$ cat src/rtl/image_scheduler.sv
// image_scheduler
// Sequences a batch of images from an image store into the classifier
// datapath. For every image the scheduler pulses start_main, fetches
// IMG_WORDS pixel words one at a time and forwards each to the datapath. It
// then waits for the datapath decision and records the result. When the
// batch completes it pulses done.
//
// Ports
//   clk, rst            : clock, asynchronous active-low reset
//   run, abort          : batch start pulse (IDLE only), synchronous abort
//   mode, num_images    : batch mode (00 train, 01 test, 10 classify) and size
//   rd_req, img_addr,
//   word_idx            : word fetch request towards the image store
//   rd_valid, rd_data,
//   label_in            : fetched word and dataset label (label with word 0)
//   start_main, ttc,
//   test_label,
//   image_out,
//   valid_image         : per-image start, latched mode, label and word stream
//   dp_ready, valid_all,
//   image_label         : datapath flow control and decision
//   busy, done, err     : batch active, batch-end pulse, sticky timeout flag
//   result_valid,
//   result_label        : per-image decision pulse and value
//   img_count,
//   correct_count       : completed images and correct test decisions

module image_scheduler #(
    parameter int IMG_WORDS = 196,
    parameter int TIMEOUT   = 1048575
) (
    input  logic        clk,
    input  logic        rst,
    input  logic        run,
    input  logic        abort,
    input  logic [1:0]  mode,
    input  logic [15:0] num_images,
    output logic        rd_req,
    output logic [15:0] img_addr,
    output logic [7:0]  word_idx,
    input  logic        rd_valid,
    input  logic [31:0] rd_data,
    input  logic [7:0]  label_in,
    output logic        start_main,
    output logic [1:0]  ttc,
    output logic [7:0]  test_label,
    output logic [31:0] image_out,
    output logic        valid_image,
    input  logic        dp_ready,
    input  logic        valid_all,
    input  logic [7:0]  image_label,
    output logic        busy,
    output logic        done,
    output logic        err,
    output logic        result_valid,
    output logic [7:0]  result_label,
    output logic [15:0] img_count,
    output logic [15:0] correct_count
);

    localparam logic [7:0]  LAST_WORD = 8'(IMG_WORDS - 1);
    localparam logic [31:0] TMO_LIMIT = 32'(TIMEOUT);
    localparam logic [1:0]  MODE_TEST = 2'b01;
    localparam logic [1:0]  MODE_RSVD = 2'b11;

    typedef enum logic [2:0] {
        S_IDLE   = 3'd0,
        S_START  = 3'd1,
        S_LOAD   = 3'd2,
        S_WAIT   = 3'd3,
        S_RECORD = 3'd4,
        S_DONE   = 3'd5
    } state_t;

    state_t      state;
    logic        pending;      // one word requested and not yet returned
    logic [15:0] num_r;        // batch size latched at run
    logic [31:0] tmo_cnt;      // cycles spent in WAIT for the current image

    // Saturating 16-bit increment: counters stick at all-ones instead of wrapping.
    function automatic logic [15:0] sat_inc(input logic [15:0] val);
        logic [15:0] res;
        if (val == 16'hFFFF) begin
            res = val;
        end else begin
            res = val + 16'd1;
        end
        return res;
    endfunction

    // Fetch request: qualified by the live dp_ready so a request never issues while
    // the datapath is stalled, and never while a word is still outstanding.
    assign rd_req = (state == S_LOAD) && !pending && dp_ready && !abort;

    // Batch sequencer: state, fetch bookkeeping, registered outputs and counters.
    always_ff @(posedge clk or negedge rst) begin
        if (!rst) begin
            state         <= S_IDLE;
            pending       <= 1'b0;
            num_r         <= 16'd0;
            tmo_cnt       <= 32'd0;
            img_addr      <= 16'd0;
            word_idx      <= 8'd0;
            start_main    <= 1'b0;
            ttc           <= 2'b00;
            test_label    <= 8'd0;
            image_out     <= 32'd0;
            valid_image   <= 1'b0;
            busy          <= 1'b0;
            done          <= 1'b0;
            err           <= 1'b0;
            result_valid  <= 1'b0;
            result_label  <= 8'd0;
            img_count     <= 16'd0;
            correct_count <= 16'd0;
        end else begin
            // Pulse outputs fall by default; transitions below raise them for one cycle.
            start_main   <= 1'b0;
            valid_image  <= 1'b0;
            done         <= 1'b0;
            result_valid <= 1'b0;

            if (abort && (state != S_IDLE)) begin
                // Abort wins over everything else; counters are held and any word
                // still in flight is dropped because IDLE ignores rd_valid.
                state   <= S_IDLE;
                busy    <= 1'b0;
                pending <= 1'b0;
            end else begin
                case (state)
                    S_IDLE: begin
                        if (run && (mode != MODE_RSVD)) begin
                            img_count     <= 16'd0;
                            correct_count <= 16'd0;
                            busy          <= 1'b1;
                            if (num_images == 16'd0) begin
                                done  <= 1'b1;
                                state <= S_DONE;
                            end else begin
                                ttc        <= mode;
                                num_r      <= num_images;
                                err        <= 1'b0;
                                img_addr   <= 16'd0;
                                word_idx   <= 8'd0;
                                pending    <= 1'b0;
                                start_main <= 1'b1;
                                state      <= S_START;
                            end
                        end else begin
                            state <= S_IDLE;
                        end
                    end
                    S_START: begin
                        word_idx <= 8'd0;
                        pending  <= 1'b0;
                        state    <= S_LOAD;
                    end
                    S_LOAD: begin
                        if (rd_req) begin
                            pending <= 1'b1;
                        end else if (pending && rd_valid) begin
                            image_out   <= rd_data;
                            valid_image <= 1'b1;
                            pending     <= 1'b0;
                            word_idx    <= word_idx + 8'd1;
                            if (word_idx == 8'd0) begin
                                test_label <= label_in;
                            end else begin
                                test_label <= test_label;
                            end
                            if (word_idx == LAST_WORD) begin
                                tmo_cnt <= 32'd0;
                                state   <= S_WAIT;
                            end else begin
                                state <= S_LOAD;
                            end
                        end else begin
                            state <= S_LOAD;
                        end
                    end
                    S_WAIT: begin
                        if (valid_all) begin
                            result_label <= image_label;
                            result_valid <= 1'b1;
                            img_count    <= sat_inc(img_count);
                            if ((ttc == MODE_TEST) && (image_label == test_label)) begin
                                correct_count <= sat_inc(correct_count);
                            end else begin
                                correct_count <= correct_count;
                            end
                            state <= S_RECORD;
                        end else if ((tmo_cnt + 32'd1) == TMO_LIMIT) begin
                            // The counter has now seen TIMEOUT WAIT cycles.
                            err   <= 1'b1;
                            done  <= 1'b1;
                            state <= S_DONE;
                        end else begin
                            tmo_cnt <= tmo_cnt + 32'd1;
                        end
                    end
                    S_RECORD: begin
                        // img_count already holds the incremented value here.
                        if (img_count == num_r) begin
                            done  <= 1'b1;
                            state <= S_DONE;
                        end else begin
                            img_addr   <= img_addr + 16'd1;
                            word_idx   <= 8'd0;
                            start_main <= 1'b1;
                            state      <= S_START;
                        end
                    end
                    S_DONE: begin
                        busy  <= 1'b0;
                        state <= S_IDLE;
                    end
                    default: begin
                        busy    <= 1'b0;
                        pending <= 1'b0;
                        state   <= S_IDLE;
                    end
                endcase
            end
        end
    end

endmodule

$ cat config.mk
export PLATFORM = asap7
export DESIGN_NAME = image_scheduler
export DESIGN_NICKNAME = d
export VERILOG_FILES = /design/src/rtl/image_scheduler.sv
export SDC_FILE = /design/constraint.sdc
export NUM_CORES = 1
export LEC_CHECK = 0
export BUFFER_PORTS_ARGS = -buffer_cell BUFx4_ASAP7_75t_R
export CAP_MARGIN = 25
export CORE_MARGIN = 0.5
export CORE_UTILIZATION = 50
export CORNER = WC
export DETAILED_ROUTE_END_ITERATION = 10
export HOLD_SLACK_MARGIN = 2.0
export MAX_ROUTING_LAYER = M5
export PLACE_DENSITY = 0.71
export SYNTH_ARGS = -nofsm -noshare
export SYNTH_HDL_FRONTEND = slang
export SYNTH_SLANG_ARGS = --single-unit
$ cat constraint.sdc
# times in ps, capacitances in fF
create_clock -name clk -period 840 [get_ports clk]
set_clock_uncertainty 5 [all_clocks]
set_input_delay 252 -clock clk [delete_from_list [all_inputs] [get_ports clk]]
set_output_delay 252 -clock clk [all_outputs]
set_load 1 [all_outputs]
==> reports/summary.txt <==
==========================================================================================
Cell taking the most area after synthesis ................................... DFFASRHQNx1_ASAP7_75t_R
Floorplan die area ..........................................................      307 µm²
Level count of the clock H-tree .............................................            4
Maximum number of pins on one net before global-route repair ................           83
Share of flip-flops with an asynchronous set or reset .......................         100%
CP arrival ..................................................................       835 ps
Power density over the cells ................................................  3960 nW/µm²
Number of buffers added on ports ............................................          185
Kind of launch point of the worst setup path ................................     register
Last weighted congestion value of the routability-driven placer .............        0.637
Cell at the slowest stage of the critical path .............................. DFFASRHQNx1_ASAP7_75t_R
TritonCTS clock tree ........................................................         done
Clk sinks ...................................................................          164
X dimension of the die ......................................................      17.5 µm
Die Y-Extent ................................................................      17.5 µm
Worst-case vdd ir drop ......................................................    0.00309 V
Leak pwr ....................................................................      1970 nW
Share of final-layout standard cells stronger than drive strength 1 .........        29.8%
Max-Slew Margin vs Limit ....................................................        28.3%
Critical Path Sink Type .....................................................     register
Maximum frequency from static timing analysis ...............................     1340 MHz
Row cnt .....................................................................           61
Biggest area contributors in the synthesized netlist ........................ DFFASRHQNx1_ASAP7_75t_R (46%), AO21x1_ASAP7_75t_R (8.2%), INVx1_ASAP7_75t_R (4.9%), AND2x2_ASAP7_75t_R (3.9%), OR4x1_ASAP7_75t_R (3.8%)
Grt total ovfl ..............................................................            0
Total number of vias ........................................................       10,282
WP buf/inv ..................................................................            1
Ant. Diodes .................................................................            0
Post-DRT Antenna Nets .......................................................            0
Critical Path, Cell by Cell ................................................. OR4x1 > OR5x1 > BUFx2 > OR3x1 > AO21x1 > OA211x2 > AND5x2 > NOR2x2 > AO221x1
Post-Place Cell Area ........................................................      163 µm²
Share of Yosys cell area claimed by the top area cell type ..................        45.5%
Status ...................................................................... complete, no violations
Final count of pins violating max slew ......................................            0
Multi-input gate area in the final layout ...................................     63.2 µm²
Clock latency of the later-clocked register in the worst-skew pair ..........       127 ps
Growth of design area from synthesis to finish ..............................        23.6%
Cells resized by post-CTS repair ............................................            0
Top cell types by occurrence after synthesis ................................ DFFASRHQNx1_ASAP7_75t_R (164), INVx1_ASAP7_75t_R (153), AO21x1_ASAP7_75t_R (128)
Sequential share of the synthesized area ....................................        45.5%
Count of cell types in the netlist ..........................................           37
Count of final hold-check violations ........................................            0
GRT Total Usage .............................................................        14.9%
Syn Std Cell Area ...........................................................      137 µm²
Cts hold-fix bufs ...........................................................            0
Most repeated cell in the gate-level netlist after synthesis ................ DFFASRHQNx1_ASAP7_75t_R
Setup TNS ...................................................................         0 ps
Number of buffers on the longest clock path .................................            2
Via density per instance ....................................................         7.06
Final Cell Area .............................................................      169 µm²
Setup repair after global routing missed its margin .........................        false
Required time of the critical path ..........................................       927 ps
Residual DRC ................................................................            0
Total power after layout ....................................................   0.000668 W
Avg Inst Size Synth .........................................................    0.138 µm²
DRC marker count from the first detailed-route iteration ....................          306
Vias in the first global route ..............................................        9,272
FILL cells ..................................................................        1,498
Largest delay contributor family on the critical path ....................... simple AND/OR/NAND/NOR gates
WL final ....................................................................      2.88 mm
Critical path start-end classification ...................................... register to register
Standard cell core area .....................................................      271 µm²
Postcts setup bufs ..........................................................            0
Detailed Routing Iterations Pass 1 ..........................................            4
Count of maximum capacitance violations .....................................            0
FF/Latch Area ...............................................................     62.2 µm²
Measured slew at the worst slew-check pin ...................................       230 ps
DR WL/cell ..................................................................      1.98 µm
Min Clock Period, post-route ................................................       749 ps
Tightest Hold Check Type .................................................... register to register
Total of endpoints with negative setup slack in the final report ............            0
Final worst-path cycle share ................................................        89.1%
Post-detail-place hpwl ......................................................      2.13 mm
Cts bufs inserted ...........................................................           17
First-pass GRT wire length ..................................................      4.54 mm
Net count reported at finish ................................................        1,395
Post-synthesis register bit count ...........................................          164
Clock tree root buffer cell ................................................. BUFx4_ASAP7_75t_R
Delay of the slowest critical-path stage ....................................       117 ps
Num ports ...................................................................          186
Flip-flop cell with the highest count after synthesis ....................... DFFASRHQNx1_ASAP7_75t_R
Clock edge transition at the registers on the reported setup and hold paths .        26 ps
Largest fanout of any net on the critical path ..............................           20
Initial core utilization ....................................................        50.3%
Mapped Cells ................................................................          992
Yosys warnings ..............................................................            1
==========================================================================================
[through the flow]
stage | instances | setup WS, ps | utilization (%) | hold slack, ps
after floorplan | 1155 | 100 | - | 74.8
after global placement | 1425 | 27.5 | 60.2 | 77.8
after detailed placement | 1425 | 20.1 | 60.2 | 79.4
after CTS | 1456 | 93.5 | 62.2 | 79.4
after global routing | 1456 | 73.7 | 62.2 | 81.9
final | 1456 | 91.4 | 62.2 | 78.9
[cell usage in the layout, fill, tap and decap left out, types with 33 or more instances in the layout]
cell type / Yosys / routed
BUFx4_ASAP7_75t_R: 0 / 185
DFFASRHQNx1_ASAP7_75t_R: 164 / 164
TIEHIx1_ASAP7_75t_R: 1 / 164
INVx1_ASAP7_75t_R: 153 / 153
AO21x1_ASAP7_75t_R: 128 / 128
AND2x2_ASAP7_75t_R: 61 / 61
NOR2x1_ASAP7_75t_R: 58 / 58
OR4x1_ASAP7_75t_R: 51 / 51
OR3x1_ASAP7_75t_R: 47 / 47
AND3x1_ASAP7_75t_R: 42 / 42
OAI21x1_ASAP7_75t_R: 33 / 33
[area by class of cell]
cell class	instances	area share, %
timing repair buffer	204	12.1
clock inverter	8	0.579
sequential	164	36.9
multi-input combinational	618	37.5
inverter	153	3.97
clock buffer	23	2.65
tie	164	4.25
tap	122	2.11
[registers in the layout, indices dropped and copies added (netlist names)]
name,flops
img_addr,16
image_out,32
start_main,1
result_label,8
result_valid,1
valid_image,1
img_count,16
err,1
done,1
test_label,8
tmo_cnt,32
busy,1
num_r,16
correct_count,16
word_idx,8
state,3
ttc,2
pending,1
[worst reg2reg max path: stages (launching register included)]
cell	delay, ps
DFFASRHQNx1_ASAP7_75t_R	117
OR4x1_ASAP7_75t_R	73
OR5x1_ASAP7_75t_R	117
BUFx2_ASAP7_75t_R	55
OR3x1_ASAP7_75t_R	45
AO21x1_ASAP7_75t_R	36
OA211x2_ASAP7_75t_R	63
AND5x2_ASAP7_75t_R	58
NOR2x2_ASAP7_75t_R	80
AO221x1_ASAP7_75t_R	67
[metal layers]
layer / wire (µm) / up-vias / share of wire, % / GRT usage [%]
M4: 236 / 146 / 8.2 / 2.40
M5: 116 / 0 / 4.0 / 2.94
M2: 1090 / 5692 / 38 / 28.1
M7: 0 / - / 0 / -
M6: 0 / 0 / 0 / -
M3: 1440 / 591 / 50 / 22.9
M1: - / 3853 / - / -
[where the power goes]
group | total [W] | switching [W] | internal [W] | leakage [nW]
Clock | 0.000161 | 0.0000702 | 0.0000902 | 104
Sequential | 0.000249 | 0.0000383 | 0.000210 | 336
Combinational | 0.000258 | 0.000117 | 0.000140 | 1530
[worst paths after layout]
path	startpoint	slack, ps	to	depth (start not counted)
max reg2reg	tmo_cnt[6]$_DFFE_PN0P_	91	state[1]$_DFFE_PN0P_	9
max in group asynchronous	rst	476	image_out[5]$_DFFE_PN0P_	2
min	busy$_DFFE_PN0P_	79	busy$_DFFE_PN0P_	1
min reg2reg	busy$_DFFE_PN0P_	79	busy$_DFFE_PN0P_	1
max	tmo_cnt[6]$_DFFE_PN0P_	91	state[1]$_DFFE_PN0P_	9
min in group asynchronous	rst	142	image_out[23]$_DFFE_PN0P_	1
[logic make-up (layout without fill, tap and decap cells)]
family                   Yosys count  count (layout)  share of synthesized area (%)
buffers and inverters            209             388                           8.11
AND/OR/NAND/NOR                  351             351                           24.4
adder cells (fa/ha/maj)            1               1                         0.0961
AO/OA/AOI/OAI                    221             221                           16.6
flip-flops                       164             164                           45.5
XOR/XNOR                          45              45                           5.29
other                              1             164                         0.0320
(Power assumes the default switching activity.)
